**config.mk**
```make
export PLATFORM = asap7
export DESIGN_NAME = spram_ctrl
export DESIGN_NICKNAME = d
export VERILOG_FILES = /design/src/rtl/spram_ctrl.sv
export SDC_FILE = /design/constraint.sdc
export NUM_CORES = 1
export LEC_CHECK = 0
export BUFFER_PORTS_ARGS = -buffer_cell BUFx2_ASAP7_75t_R
export CAP_MARGIN = 5
export CELL_PAD_IN_SITES_DETAIL_PLACEMENT = 1
export CELL_PAD_IN_SITES_GLOBAL_PLACEMENT = 2
export CORE_MARGIN = 1.2
export CORE_UTILIZATION = 25
export CORNER = BC
export CTS_CLUSTER_DIAMETER = 15
export CTS_CLUSTER_SIZE = 40
export DETAILED_ROUTE_END_ITERATION = 16
export HOLD_SLACK_MARGIN = 2.0
export PLACE_DENSITY_LB_ADDON = 0.25
export SYNTH_ARGS = -nofsm -noshare
export SYNTH_HDL_FRONTEND = slang
export SYNTH_SLANG_ARGS = --single-unit
export TNS_END_PERCENT = 100
```
**constraint.sdc**
```tcl
# times in ps, capacitances in fF
create_clock -name clk -period 250 [get_ports clk]
set_clock_uncertainty 20 [all_clocks]
set_input_delay 37.5 -clock clk [delete_from_list [all_inputs] [get_ports clk]]
set_output_delay 37.5 -clock clk [all_outputs]
set_load 1 [all_outputs]
```
**src/rtl/spram_ctrl.sv**
```systemverilog
// Host-side controller for one 16K x 16 single-port RAM macro: request/response channel plus power management.
// Optional deep-sleep state is compiled in with `define SPRAM_SLEEP_EN.
module spram_ctrl #(
  parameter int IDLE_TIMEOUT      = 64,
  parameter int WAKE_CYCLES       = 2,
  parameter int SLEEP_TIMEOUT     = 1024,
  parameter int SLEEP_WAKE_CYCLES = 8
) (
  input  logic        clk,
  input  logic        rst_n,
  input  logic        req_valid,
  output logic        req_ready,
  input  logic        req_we,
  input  logic [13:0] req_addr,
  input  logic [15:0] req_wdata,
  input  logic [1:0]  req_be,
  output logic        rsp_valid,
  output logic [15:0] rsp_rdata,
  output logic [1:0]  pwr_state,
  output logic [13:0] ram_address,
  output logic [15:0] ram_datain,
  output logic [3:0]  ram_maskwren,
  output logic        ram_wren,
  output logic        ram_chipselect,
  output logic        ram_standby,
  output logic        ram_sleep,
  output logic        ram_poweroff,
  input  logic [15:0] ram_dataout
);

  typedef enum logic [1:0] {
    ST_ACTIVE  = 2'd0,
    ST_STANDBY = 2'd1,
    ST_WAKE    = 2'd2,
    ST_SLEEP   = 2'd3
  } state_t;

  localparam bit          IDLE_EN   = (IDLE_TIMEOUT != 0);
  localparam logic [15:0] IDLE_LAST = 16'(IDLE_TIMEOUT - 1);
  localparam logic [15:0] WAKE_LOAD = 16'(WAKE_CYCLES);
`ifdef SPRAM_SLEEP_EN
  localparam logic [15:0] SLEEP_LAST = 16'(SLEEP_TIMEOUT - 1);
  localparam logic [15:0] SLEEP_LOAD = 16'(SLEEP_WAKE_CYCLES);
`endif

  state_t      r_state, w_state_nxt;
  logic [15:0] r_idle_cnt, w_idle_cnt_nxt;
  logic [15:0] r_wake_cnt, w_wake_cnt_nxt;
  logic        r_req_ready;
  logic        r_ram_standby;
  logic        r_rsp_valid;
  logic        w_accept;

  assign w_accept = req_valid & r_req_ready;

  // Next-state logic: idle counting, standby/sleep entry and timed wake-up
  always_comb begin
    w_state_nxt    = r_state;
    w_idle_cnt_nxt = r_idle_cnt;
    w_wake_cnt_nxt = r_wake_cnt;
    case (r_state)
      ST_ACTIVE: begin
        // In ACTIVE a present request is always accepted, so it wins over idle expiry
        if (w_accept) begin
          w_idle_cnt_nxt = 16'd0;
        end else if (IDLE_EN && (r_idle_cnt >= IDLE_LAST)) begin
          w_state_nxt    = ST_STANDBY;
          w_idle_cnt_nxt = 16'd0;
        end else begin
          w_idle_cnt_nxt = r_idle_cnt + 16'd1;
        end
      end
      ST_STANDBY: begin
        if (req_valid) begin
          w_state_nxt    = ST_WAKE;
          w_wake_cnt_nxt = WAKE_LOAD;
          w_idle_cnt_nxt = 16'd0;
`ifdef SPRAM_SLEEP_EN
        end else if (r_idle_cnt >= SLEEP_LAST) begin
          w_state_nxt    = ST_SLEEP;
          w_idle_cnt_nxt = 16'd0;
        end else begin
          w_idle_cnt_nxt = r_idle_cnt + 16'd1;
        end
`else
        end else begin
          w_idle_cnt_nxt = r_idle_cnt;
        end
`endif
      end
      ST_WAKE: begin
        if (r_wake_cnt <= 16'd1) begin
          w_state_nxt    = ST_ACTIVE;
          w_wake_cnt_nxt = 16'd0;
          w_idle_cnt_nxt = 16'd0;
        end else begin
          w_wake_cnt_nxt = r_wake_cnt - 16'd1;
        end
      end
      ST_SLEEP: begin
`ifdef SPRAM_SLEEP_EN
        if (req_valid) begin
          w_state_nxt    = ST_WAKE;
          w_wake_cnt_nxt = SLEEP_LOAD;
          w_idle_cnt_nxt = 16'd0;
        end else begin
          w_state_nxt = ST_SLEEP;
        end
`else
        w_state_nxt = ST_ACTIVE;
`endif
      end
      default: begin
        w_state_nxt = ST_ACTIVE;
      end
    endcase
  end

  // State, counters and registered status outputs
  always_ff @(posedge clk or negedge rst_n) begin
    if (!rst_n) begin
      r_state       <= ST_ACTIVE;
      r_idle_cnt    <= 16'd0;
      r_wake_cnt    <= 16'd0;
      r_req_ready   <= 1'b1;
      r_ram_standby <= 1'b0;
      r_rsp_valid   <= 1'b0;
    end else begin
      r_state       <= w_state_nxt;
      r_idle_cnt    <= w_idle_cnt_nxt;
      r_wake_cnt    <= w_wake_cnt_nxt;
      r_req_ready   <= (w_state_nxt == ST_ACTIVE);
      r_ram_standby <= (w_state_nxt == ST_STANDBY) || (w_state_nxt == ST_SLEEP);
      r_rsp_valid   <= w_accept & ~req_we;
    end
  end

`ifdef SPRAM_SLEEP_EN
  logic r_ram_sleep;

  // Sleep pin follows the registered SLEEP state
  always_ff @(posedge clk or negedge rst_n) begin
    if (!rst_n) begin
      r_ram_sleep <= 1'b0;
    end else begin
      r_ram_sleep <= (w_state_nxt == ST_SLEEP);
    end
  end

  assign ram_sleep = r_ram_sleep;
`else
  assign ram_sleep = 1'b0;
`endif

  assign req_ready      = r_req_ready;
  assign pwr_state      = r_state;
  assign ram_standby    = r_ram_standby;
  assign ram_poweroff   = 1'b1;
  // The macro registers its read internally, so DATAOUT lines up with the response cycle
  assign rsp_valid      = r_rsp_valid;
  assign rsp_rdata      = ram_dataout;
  assign ram_chipselect = w_accept;
  assign ram_address    = req_addr;
  assign ram_datain     = req_wdata;
  assign ram_wren       = req_we;
  assign ram_maskwren   = {req_be[1], req_be[1], req_be[0], req_be[0]};

endmodule

```
**Yosys cells after proc, flatten, opt, wreduce, memory -nomap -nowiden**

Cells that the tools add are included.

- Add/subtract/negate cells: 2
- $lt $le $gt $ge: 2
- Equality and inequality tests: 7
- Muxes and demuxes: 13
- Bitwise operators: 3
- Reductions and logical operators: 7

Operators by type and width:

| cell | count |
|---|---|
| $mux 16 | 6 |
| $pmux 16 s3 | 1 |
| $pmux 16 s2 | 1 |
| $add 16x1->16 const B | 1 |
| $ge 16x6->1 const B | 1 |
| $le 16x1->1 const B | 1 |
| $sub 16x1->16 const B | 1 |
| $mux 2 | 4 |
| $pmux 2 s4 | 1 |
| $eq 2x2->1 const B | 3 |
| $eq 2x1->1 const B | 2 |
| $logic_not 2->1 | 2 |
| $ne 2x2->1 const B | 2 |
| $reduce_and 3->1 | 1 |
| $reduce_bool 3->1 | 1 |
| $and 1x1->1 | 2 |
| $reduce_and 2->1 | 1 |
| $reduce_bool 2->1 | 1 |
| $logic_or 1x1->1 | 1 |
| $not 1->1 | 1 |

- Register bits: 37
- Input bits: 52
- Output and inout bits: 59
- Logic and storage cells: 40

**Depth between registers and ports, before layout**

Gate-level depths: netlist of run 1.

- Word-level depth: 6
- Depth in mapped cells: 7
- Depth with buffers taken out: 5

**Worst setup path after synthesis of run 1**

No wires, ideal clock.

- Kind: register to register
- From: reg r_wake_cnt[1]
- To: reg r_idle_cnt[0]
- Library setup time: 14.7 ps
- Data arrival time: 174.6 ps
- Data required time: 215.3 ps
- Setup slack: 40.8 ps
- Stages on the path, launching flop included: 7
- Buffers on the path: 1
- Clock period less this slack: 209.2 ps
- Cell sequence: DFFASRHQNx1 AND4x1 AND5x2 OR2x2 BUFx6f AND4x1 AO21x2

- Word-level cells in the longest chain between the ends: 3

RTL lines:

| what | RTL line | source |
|---|---|---|
| from (decl) | 48 | `logic [15:0] r_wake_cnt, w_wake_cnt_nxt;` |
| from (signal assigned) | 131 | `r_wake_cnt <= w_wake_cnt_nxt;` |
| $le 16x1->1 | 92 | `if (r_wake_cnt <= 16'd1) begin` |
| $ne 2x2->1 (no source line) | -- |  |
| $reduce_and 3->1 (no source line) | -- |  |
| to (signal assigned) | 130 | `r_idle_cnt <= w_idle_cnt_nxt;` |
| to (decl) | 47 | `logic [15:0] r_idle_cnt, w_idle_cnt_nxt;` |

Every way passes these cells.
A chain may end at the register's enable or synchronous reset.

==> results of run 1 <==
==> sequential cells by signal, summed over array words and instances, names as in the netlist <==
signal       flops
req_ready        1
rsp_valid        1
r_wake_cnt      16
r_idle_cnt       6
ram_standby      1
pwr_state        1
==> per-layer routing <==
layer / vias to the layer above / global-route usage [%] / share of wire, %
M6: 0 / 0.348 / 0.21
M2: 893 / 8.46 / 44
M5: 19 / 1.01 / 4.2
M1: 589 / - / -
M7: - / 0 / 0
M3: 39 / 6.64 / 45
M4: 85 / 1.42 / 5.9
==> cells by family (layout without fill, tap and decap cells) <==
kind of cell | count (synthesis) | count (layout) | share of synthesized area (%)
AND/OR/NAND/NOR | 55 | 55 | 20.7
AO/OA/AOI/OAI | 41 | 41 | 17.3
other | 2 | 28 | 0.335
buffers and inverters | 77 | 41 | 20.1
flip-flops | 26 | 26 | 37.8
XOR/XNOR | 6 | 6 | 3.75
==> worst max path at each step <==
stage                               end  slack [ps]
after floorplan           r_idle_cnt[0]          41
after global placement    r_wake_cnt[9]          33
after detailed placement  r_wake_cnt[9]          32
after CTS                 r_wake_cnt[9]          27
after global routing      r_wake_cnt[9]          19
final                     r_wake_cnt[9]          27
==> synth_stat cells <==
| library cell | number | area share [%] |
|---|---|---|
| BUFx3 | 2 | 0.67 |
| AND2x2 | 11 | 3.7 |
| AND5x2 | 1 | 1.1 |
| OR2x2 | 1 | 0.34 |
| AO21x1 | 11 | 3.7 |
| INVx1 | 18 | 3.0 |
| OAI22x1 | 1 | 0.56 |
| OAI21x1 | 5 | 2.2 |
| AND4x1 | 6 | 2.3 |
| INVx2 | 1 | 0.22 |
| AO21x2 | 1 | 0.39 |
| NAND2x1 | 6 | 2.0 |
| TIEHIx1 | 1 | 0.17 |
| OR3x1 | 5 | 1.7 |
| AO221x1 | 3 | 1.7 |
| AOI21x1 | 3 | 1.3 |
| XNOR2x2 | 5 | 3.1 |
| NAND2x2 | 3 | 1.7 |
| AOI22x1 | 2 | 1.1 |
| AO22x1 | 1 | 0.50 |
| AND5x1 | 2 | 0.89 |
| TIELOx1 | 1 | 0.17 |
| OA211x2 | 4 | 1.8 |
| AND4x2 | 2 | 0.89 |
| AO32x1 | 2 | 0.89 |
| BUFx6f | 2 | 1.1 |
| AND3x1 | 9 | 3.0 |
| XNOR2x1 | 1 | 0.67 |
| DFFASRHQNx1 | 26 | 38 |
| BUFx2 | 54 | 15 |
| OA21x2 | 8 | 3.1 |
| NOR2x1 | 9 | 3.0 |
==> power breakdown <==
part	internal, W	total [W]	switching, W	leakage, nW
logic	0.00000247	0.0000111	0.00000859	11.2
registers	0.000103	0.000103	0	2.90
clock network	0.0000346	0.0000837	0.0000491	0.283
==> critical path, delay by kind of cell, from the launching register on <==
kind / cells / cell delay [ps]
buffers and inverters: 1 / 20
AOI/OAI and AO/OA: 1 / 31
and+or+nand+nor: 2 / 48
DFF: 1 / 66
xor gates and xnor gates: 1 / 22
==> final cells by class <==
| cell class | instances | share of cell area (%) |
|---|---|---|
| clock buffers | 4 | 1.47 |
| inverters | 19 | 3.17 |
| multi-input cells | 102 | 40.8 |
| flip-flops and latches | 26 | 36.9 |
| well taps | 74 | 8.08 |
| tie cells | 28 | 4.59 |
| repair buffers | 18 | 5.02 |
==> metrics by stage <==
stage / setup slack, ps / hold slack [ps] / std cells / utilization (%)
2_1_floorplan: 40.8 / -8.29 / 233 / -
3_3_place_gp: 32.6 / 23.6 / 261 / 25.5
3_5_place_dp: 31.9 / 23.7 / 261 / 25.5
4_1_cts: 27.0 / 3.36 / 271 / 26.3
5_1_grt: 19.2 / 3.44 / 271 / 26.3
6_report: 27.0 / 3.47 / 271 / 26.3
==> repair_timing <==
| item | in CTS | in global routing |
|---|---|---|
| hold buffers | 6 | 0 |
| setup buffers | 0 | 0 |
| gates resized for setup | 0 | 0 |
| endpoints found under the hold margin | 26 | 0 |
==> results_dict.tcl, run 1 <==
set metrics [dict create \
    status "completed" \
    ys_warn_count 1 \
    p_leak_nw 14.4 \
    clock_sinks 26 \
    ys_types 32 \
    critPathKind "reg -> reg" \
    grt_pass1_vias 1487 \
    grt_pass1_wl_um 758 \
    cts_max_level 1 \
    fin_setup_tns_ps 0 \
    place_area_um2 25.9 \
    ys_seq_elements 26 \
    timing.reg2reg.setup_slack_ps 27 \
    drc 0 \
    clock_latency_ps 38 \
    gp_congestion 0.522 \
    p_per_area_nw_per_um2 7400 \
    crit_chain "INVx1 > AND3x1 > OA211x2 > XNOR2x2 > AND2x2" \
    routed_via_density 6.00 \
    drv_slew 0 \
    diodes 0 \
    synth_area_um2 26.1 \
    grt_start_max_net_pins 19 \
    seq_area_um2 9.86 \
    dr.pass1.iters 2 \
    min_period_ps 223 \
    clockBufferDepth 2 \
    max_freq_ghz 4.48 \
    final_nets 250 \
    dieWidth_um 12.6 \
    rows 37 \
    cp.arrival_ps 230 \
    worst-r2r-cell-count 5 \
    design_area_um2 26.7 \
    vias 1625 \
    min_path_type "in -> reg" \
    cts_buffers 3 \
    io_buffer_count 10 \
    hold_depth 3 \
    hold_violations 0 \
    rsz0062_at_grt "false" \
    endpoint_kind "register" \
    final_cell_mix "TIEHIx1, DFFASRHQNx1, BUFx2" \
    coreArea_um2 101 \
    boundaryPins 111 \
    syn2layout_area_growth_pct 2.40 \
    regToRegEndpoint "r_wake_cnt[9]" \
    total_power_w 0.000198 \
    whs_endpoint "r_idle_cnt[5]" \
    tightest_slew_ps 66.7 \
    crit_fanout 8 \
    drtIter0Drc 17 \
    layout_commonest_cell "TIEHIx1" \
    maxCapViolCount 0 \
    ys_seq_area_share_pct 37.8 \
    overflow 0 \
    slowest_stage "DFFASRHQNx1" \
    gr-usage-all-layers_pct 3.62 \
    wl_um 473 \
    crit_required_ps 257 \
    final.period_utilization_pct 89.2 \
    nFillCells 552 \
    startpoint "ram_standby" \
    dp_hpwl_um 343 \
    ant_nets 0 \
    finalSetupViolations 0 \
    timing.rr.start "ram_standby" \
    synthCells 207 \
    vdd_drop_max_mv 2.55 \
    final_layout_size_suffix_gt1_share_pct 29.9 \
    max_slew_margin_pct 79.2 \
    path_clk_slew_ps 34 \
    dr_wl_m4_um 28 \
    routedLengthm2_um 206 \
    hp-start "req_valid" \
    multi_input_area_um2 10.9 \
    cts_tree "built" \
    initial_core_util_pct 25.7 \
    slowest_delay_ps 66 \
    wl_m3_um 215 \
    postSynthAreaPerCell_um2 0.126 \
    startpoint_type "register" \
    die_y_um 12.6 \
    cts_root_buf "BUFx2" \
    wire_per_inst_um 1.75 \
    die-area_um2 159 \
]
(Power assumes the default switching activity.)
==> run 2: changes to the inputs <==
CELL_PAD_IN_SITES_GLOBAL_PLACEMENT = 1   (was 2)
CORE_MARGIN = 1   (was 1.2)
GPL_TIMING_DRIVEN = 0   (was default)
==> run 2 against run 1 <==
Net effect:
- non-clock buffer count is 109 higher
- fmax is 1.0% higher
- largest cell class unchanged
- core utilization is 7.9 points higher
- critical path type unchanged
==> results_dict.tcl, run 2 (synthesis gave the netlist of run 1 again) <==
set metrics [dict create \
    io_buffer_count 60 \
    status "completed" \
    drv_slew 0 \
    cts_root_buf "BUFx2" \
    endpoint_kind "register" \
    grt_pass1_vias 2200 \
    design_area_um2 34.7 \
    cp.arrival_ps 228 \
    critical_path.top_delay_family "simple AND/OR/NAND/NOR gates" \
    clock_sinks 26 \
    switchingPower_w 0.0000736 \
    final_cell_count_no_fill 380 \
    fin_setup_tns_ps 0 \
    vdd_drop_max_mv 2.66 \
    cts_max_level 1 \
    reg.largest.list "r_wake_cnt (16), r_idle_cnt (6)" \
    final.period_utilization_pct 88.3 \
    dieWidth_um 12.2 \
    gp_congestion 0.493 \
    dp_cells 367 \
    regToRegEndpoint "r_wake_cnt[9]" \
    timing.rr.start "r_wake_cnt[1]" \
    rsz0062_at_grt "false" \
    wl_um 599 \
    grt_pass1_wl_um 954 \
    path_buf_inv 0 \
    largest_register_ffs 16 \
    boundaryPins 111 \
    crit_required_ps 258 \
    top_register "r_wake_cnt" \
    clock_latency_ps 40 \
    vias 2126 \
    final_layout_size_suffix_gt1_share_pct 54.9 \
    cts_tree "built" \
    crit_chain "AND4x2 > AND2x2 > OA211x2 > XNOR2x2 > AND2x2" \
    routed_via_density 5.59 \
    internal_power_w 0.000152 \
    wire_per_inst_um 1.58 \
    whs_ps 9.19 \
    cts_buffers 3 \
    hold_buffers 9 \
    syn2layout_area_growth_pct 33.0 \
    layout_commonest_cell "BUFx2" \
    timing.reg2reg.setup_slack_ps 29 \
    path_clk_slew_ps 37 \
    dr.pass1.iters 2 \
    coreArea_um2 101 \
    drtIter0Drc 61 \
    utilization_pct 34.2 \
    max_freq_ghz 4.53 \
    critPathKind "reg -> reg" \
    slowest_delay_ps 63 \
    final_nets 359 \
    grt_start_max_net_pins 26 \
    p_sw_share_pct 32.6 \
    overflow 0 \
    seq_power_share_pct 45.5 \
    dp_hpwl_um 484 \
    min_path_type "in -> async" \
    max_slew_margin_pct 74.3 \
    die-area_um2 149 \
    finalSetupViolations 0 \
    ant_nets 0 \
    die_y_um 12.2 \
    gr-usage-all-layers_pct 4.87 \
    crit_fanout 7 \
    p_leak_nw 19.5 \
    comb_power_share_pct 22.2 \
    initial_core_util_pct 25.7 \
    min_period_ps 221 \
    cpMostUsedCell "AND2x2" \
    clockBufferDepth 2 \
    drc 0 \
    startpoint_type "register" \
    p_per_area_nw_per_um2 6510 \
    final_cell_mix "BUFx2, TIEHIx1, DFFASRHQNx1" \
    place_area_um2 33.8 \
    cts_resized 0 \
    maxCapViolCount 0 \
    clock_power_share_pct 32.3 \
    rows 37 \
    cts_setup_buffers 0 \
    worst-r2r-cell-count 5 \
    hold_violations 0 \
    tightest_slew_ps 82.1 \
    slowest_stage "DFFASRHQNx1" \
    diodes 0 \
]
## run 2: power by group through the flow
stage               logic (W)  clock network (W)  registers (W)
global route        0.0000532          0.0000781       0.000103
CTS                 0.0000509          0.0000743       0.000103
detailed placement  0.0000481                  0       0.000106
global placement    0.0000476                  0       0.000106
floorplan           0.0000244                  0       0.000106
finish              0.0000501          0.0000729       0.000103
## run 2: through the flow
step | worst slack (ps) | total power, W
final | 29.3 | 0.000226
after global routing | 24.0 | 0.000234
after CTS | 28.5 | 0.000228
after detailed placement | 32.8 | 0.000154
after global placement | 33.3 | 0.000154
after floorplan | 40.8 | 0.000131
## run 2: worst reg2reg max path, stage delays in order, from the launching register on
cell and delay [ps]:
DFFASRHQNx1 63, AND4x2 42, AND2x2 23, OA211x2 25
XNOR2x2 22, AND2x2 14
## run 2: how the worst max path moves through the flow
stage                         startpoint       endpoint  slack [ps]  cells after the start
after floorplan            r_wake_cnt[1]  r_idle_cnt[0]          41                      6
after detailed placement   r_wake_cnt[1]  r_idle_cnt[0]          33                      6
after CTS                 r_wake_cnt[13]  r_idle_cnt[0]          28                      6
after global placement     r_wake_cnt[1]  r_idle_cnt[0]          33                      6
after global routing       r_wake_cnt[1]  r_wake_cnt[9]          24                      5
final                      r_wake_cnt[1]  r_wake_cnt[9]          29                      5
## run 2: layout make-up
cell class,instances,area [um^2]
Clock buffer,3,0.219
Timing Repair Buffer,69,5.03
Multi-Input combinational cell,102,10.9
Tap cell,74,2.16
Sequential cell,26,9.86
Inverter,19,0.846
Fill cell,653,66.7
Clock inverter,1,0.0729
Buffer,58,4.40
Tie cell,28,1.22
## run 2: layer usage
layer,track usage (%),vias to the layer above,wire (um)
M1,-,807,-
M2,9.65,1105,203
M3,9.47,145,280
M4,2.57,69,64
M5,2.32,0,50
M6,0,0,0
M7,0,-,0
==> run 3: changes to the inputs <==
BUFFER_PORTS_ARGS = default   (was -buffer_cell BUFx2_ASAP7_75t_R)
CTS_CLUSTER_SIZE = 20   (was 40)
DONT_BUFFER_PORTS = 1   (was default)
==> run 3 against run 2 <==
Net effect:
- setup slack worse by 2.7 ps
- clock power shrank 2%
- critical path depth unchanged
- sequential cell count did not move
- core utilization is 4.1 points lower
- total power fell by 8.6%
- wire length fell by 2.5%
- die area is the same
- worst hold slack lost 0.84 ps
- via count shrank 9.0%
- non-clock buffer count down 57
- cell count down 15%
- critical endpoint unchanged
- largest cell class unchanged
- largest power group unchanged
==> results_dict.tcl, run 3 (synthesis gave the netlist of run 1 again) <==
set metrics [dict create \
    p_per_area_nw_per_um2 6760 \
    gr-usage-all-layers_pct 4.62 \
    critical_path.top_delay_family "simple AND/OR/NAND/NOR gates" \
    maxCapViolCount 0 \
    dp_cells 307 \
    multi_input_area_um2 10.9 \
    dr.pass1.iters 2 \
    max_slew_margin_pct 73.8 \
    drtIter0Drc 46 \
    drc 0 \
    dp_hpwl_um 451 \
    dieWidth_um 12.2 \
    final_nets 302 \
    boundaryPins 111 \
    vias 1934 \
    status "completed" \
    grt_start_max_net_pins 26 \
    cts_tree "built" \
    p_leak_nw 16.9 \
    hold_violations 0 \
    nFillCells 574 \
    cpMostUsedCell "AND2x2" \
    clock_latency_ps 40 \
    slowest_stage "DFFASRHQNx1" \
    io_buffer_count 0 \
    syn2layout_area_growth_pct 17.1 \
    path_clk_slew_ps 37 \
    overflow 0 \
    wire_per_inst_um 1.81 \
    coreArea_um2 101 \
    fin_setup_tns_ps 0 \
    vdd_drop_max_mv 2.49 \
    layout_commonest_cell "BUFx2" \
    crit_chain "AND4x2 > AND2x2 > OA211x2 > XNOR2x2 > AND2x2" \
    cts_root_buf "BUFx2" \
    dr_wl_m4_um 59 \
    final_cell_mix "BUFx2, TIEHIx1, DFFASRHQNx1" \
    design_area_um2 30.5 \
    top_register "r_wake_cnt" \
    clock_sinks 26 \
    ant_nets 0 \
    reg.largest.list "r_wake_cnt (16), r_idle_cnt (6)" \
    internal_power_w 0.000139 \
    largest_register_ffs 16 \
    cp.arrival_ps 230 \
    tightest_slew_ps 83.9 \
    cts_buffers 3 \
    place_area_um2 29.4 \
    startpoint_type "register" \
    top_layer_used "M5" \
    gp_congestion 0.490 \
    endpoint_kind "register" \
    grt_pass1_vias 2038 \
    min_path_type "in -> reg" \
    grt_pass1_wl_um 892 \
    whs_ps 8.35 \
    finalSetupViolations 0 \
    cts_resized 0 \
    slowest_delay_ps 63 \
    final_cell_count_no_fill 323 \
    wl_um 584 \
    die-area_um2 149 \
    diodes 0 \
    clock_power_share_pct 34.5 \
    seq_power_share_pct 49.8 \
    crit_required_ps 256 \
    path_buf_inv 0 \
    switchingPower_w 0.0000678 \
    clockBufferDepth 2 \
    final.period_utilization_pct 89.4 \
    rsz0062_at_grt "false" \
    drv_slew 0 \
    die_y_um 12.2 \
    max_freq_ghz 4.47 \
    wl_m3_um 258 \
    comb_power_share_pct 15.7 \
    routed_via_density 5.99 \
    cts_max_level 1 \
    routedLengthm2_um 214 \
    utilization_pct 30.1 \
    initial_core_util_pct 25.7 \
    final_layout_size_suffix_gt1_share_pct 44.6 \
    rows 37 \
    critPathKind "reg -> reg" \
    crit_fanout 7 \
    seq_area_um2 9.86 \
    p_sw_share_pct 32.8 \
    min_period_ps 223 \
]
==> run 3: stage by stage <==
stage,worst slack (ps),power (W)
finish,26.5,0.000206
global route,21.8,0.000215
CTS,26.3,0.000210
detailed placement,32.9,0.000132
global placement,32.3,0.000132
floorplan,40.8,0.000131
==> run 3: worst paths after layout <==
kind	endpoint	slack [ps]	cells past startpoint	startpoint
worst min register to register	r_wake_cnt[3]	24	1	r_wake_cnt[3]
worst min-delay path	ram_standby	8	4	req_valid
max in group asynchronous	r_wake_cnt[10]	153	5	rst_n
worst max register to register	r_wake_cnt[9]	27	5	r_wake_cnt[1]
min in group asynchronous	req_ready	12	5	rst_n
worst max-delay path	r_wake_cnt[9]	27	5	r_wake_cnt[1]
==> run 3: power by group through the flow <==
stage                     combinational, W  sequential [W]  clock (W)
final                            0.0000325        0.000103  0.0000712
after global routing             0.0000346        0.000103  0.0000773
after CTS                        0.0000327        0.000103  0.0000744
after detailed placement         0.0000260        0.000106          0
after global placement           0.0000261        0.000106          0
after floorplan                  0.0000244        0.000106          0
==> run 3: layout make-up <==
type	instances	area share (%)
Buffer	58	14.4
Clock buffer	3	0.716
Clock inverter	1	0.239
Inverter	19	2.77
Multi-Input combinational cell	102	35.7
Sequential cell	26	32.3
Tap cell	74	7.06
Tie cell	28	4.01
Timing Repair Buffer	12	2.86
==> run 3: metal layers <==
metal,vias to the layer above,global-route usage (%)
M3,141,8.30
M2,1034,9.41
M6,0,0
M7,-,0
M4,66,2.81
M5,0,2.46
M1,693,-
==> run 3: what timing repair did <==
action                                 in CTS  in global routing
endpoints found under the hold margin      31                  1
hold buffers                               11                  1
setup buffers                               0                  0
==> run 3: worst reg2reg max path, delay by kind of cell (launching register included) <==
kind	cells	stage delay, ps
compound gates	1	25
flops	1	63
xor+xnor	1	23
simple gates	3	79
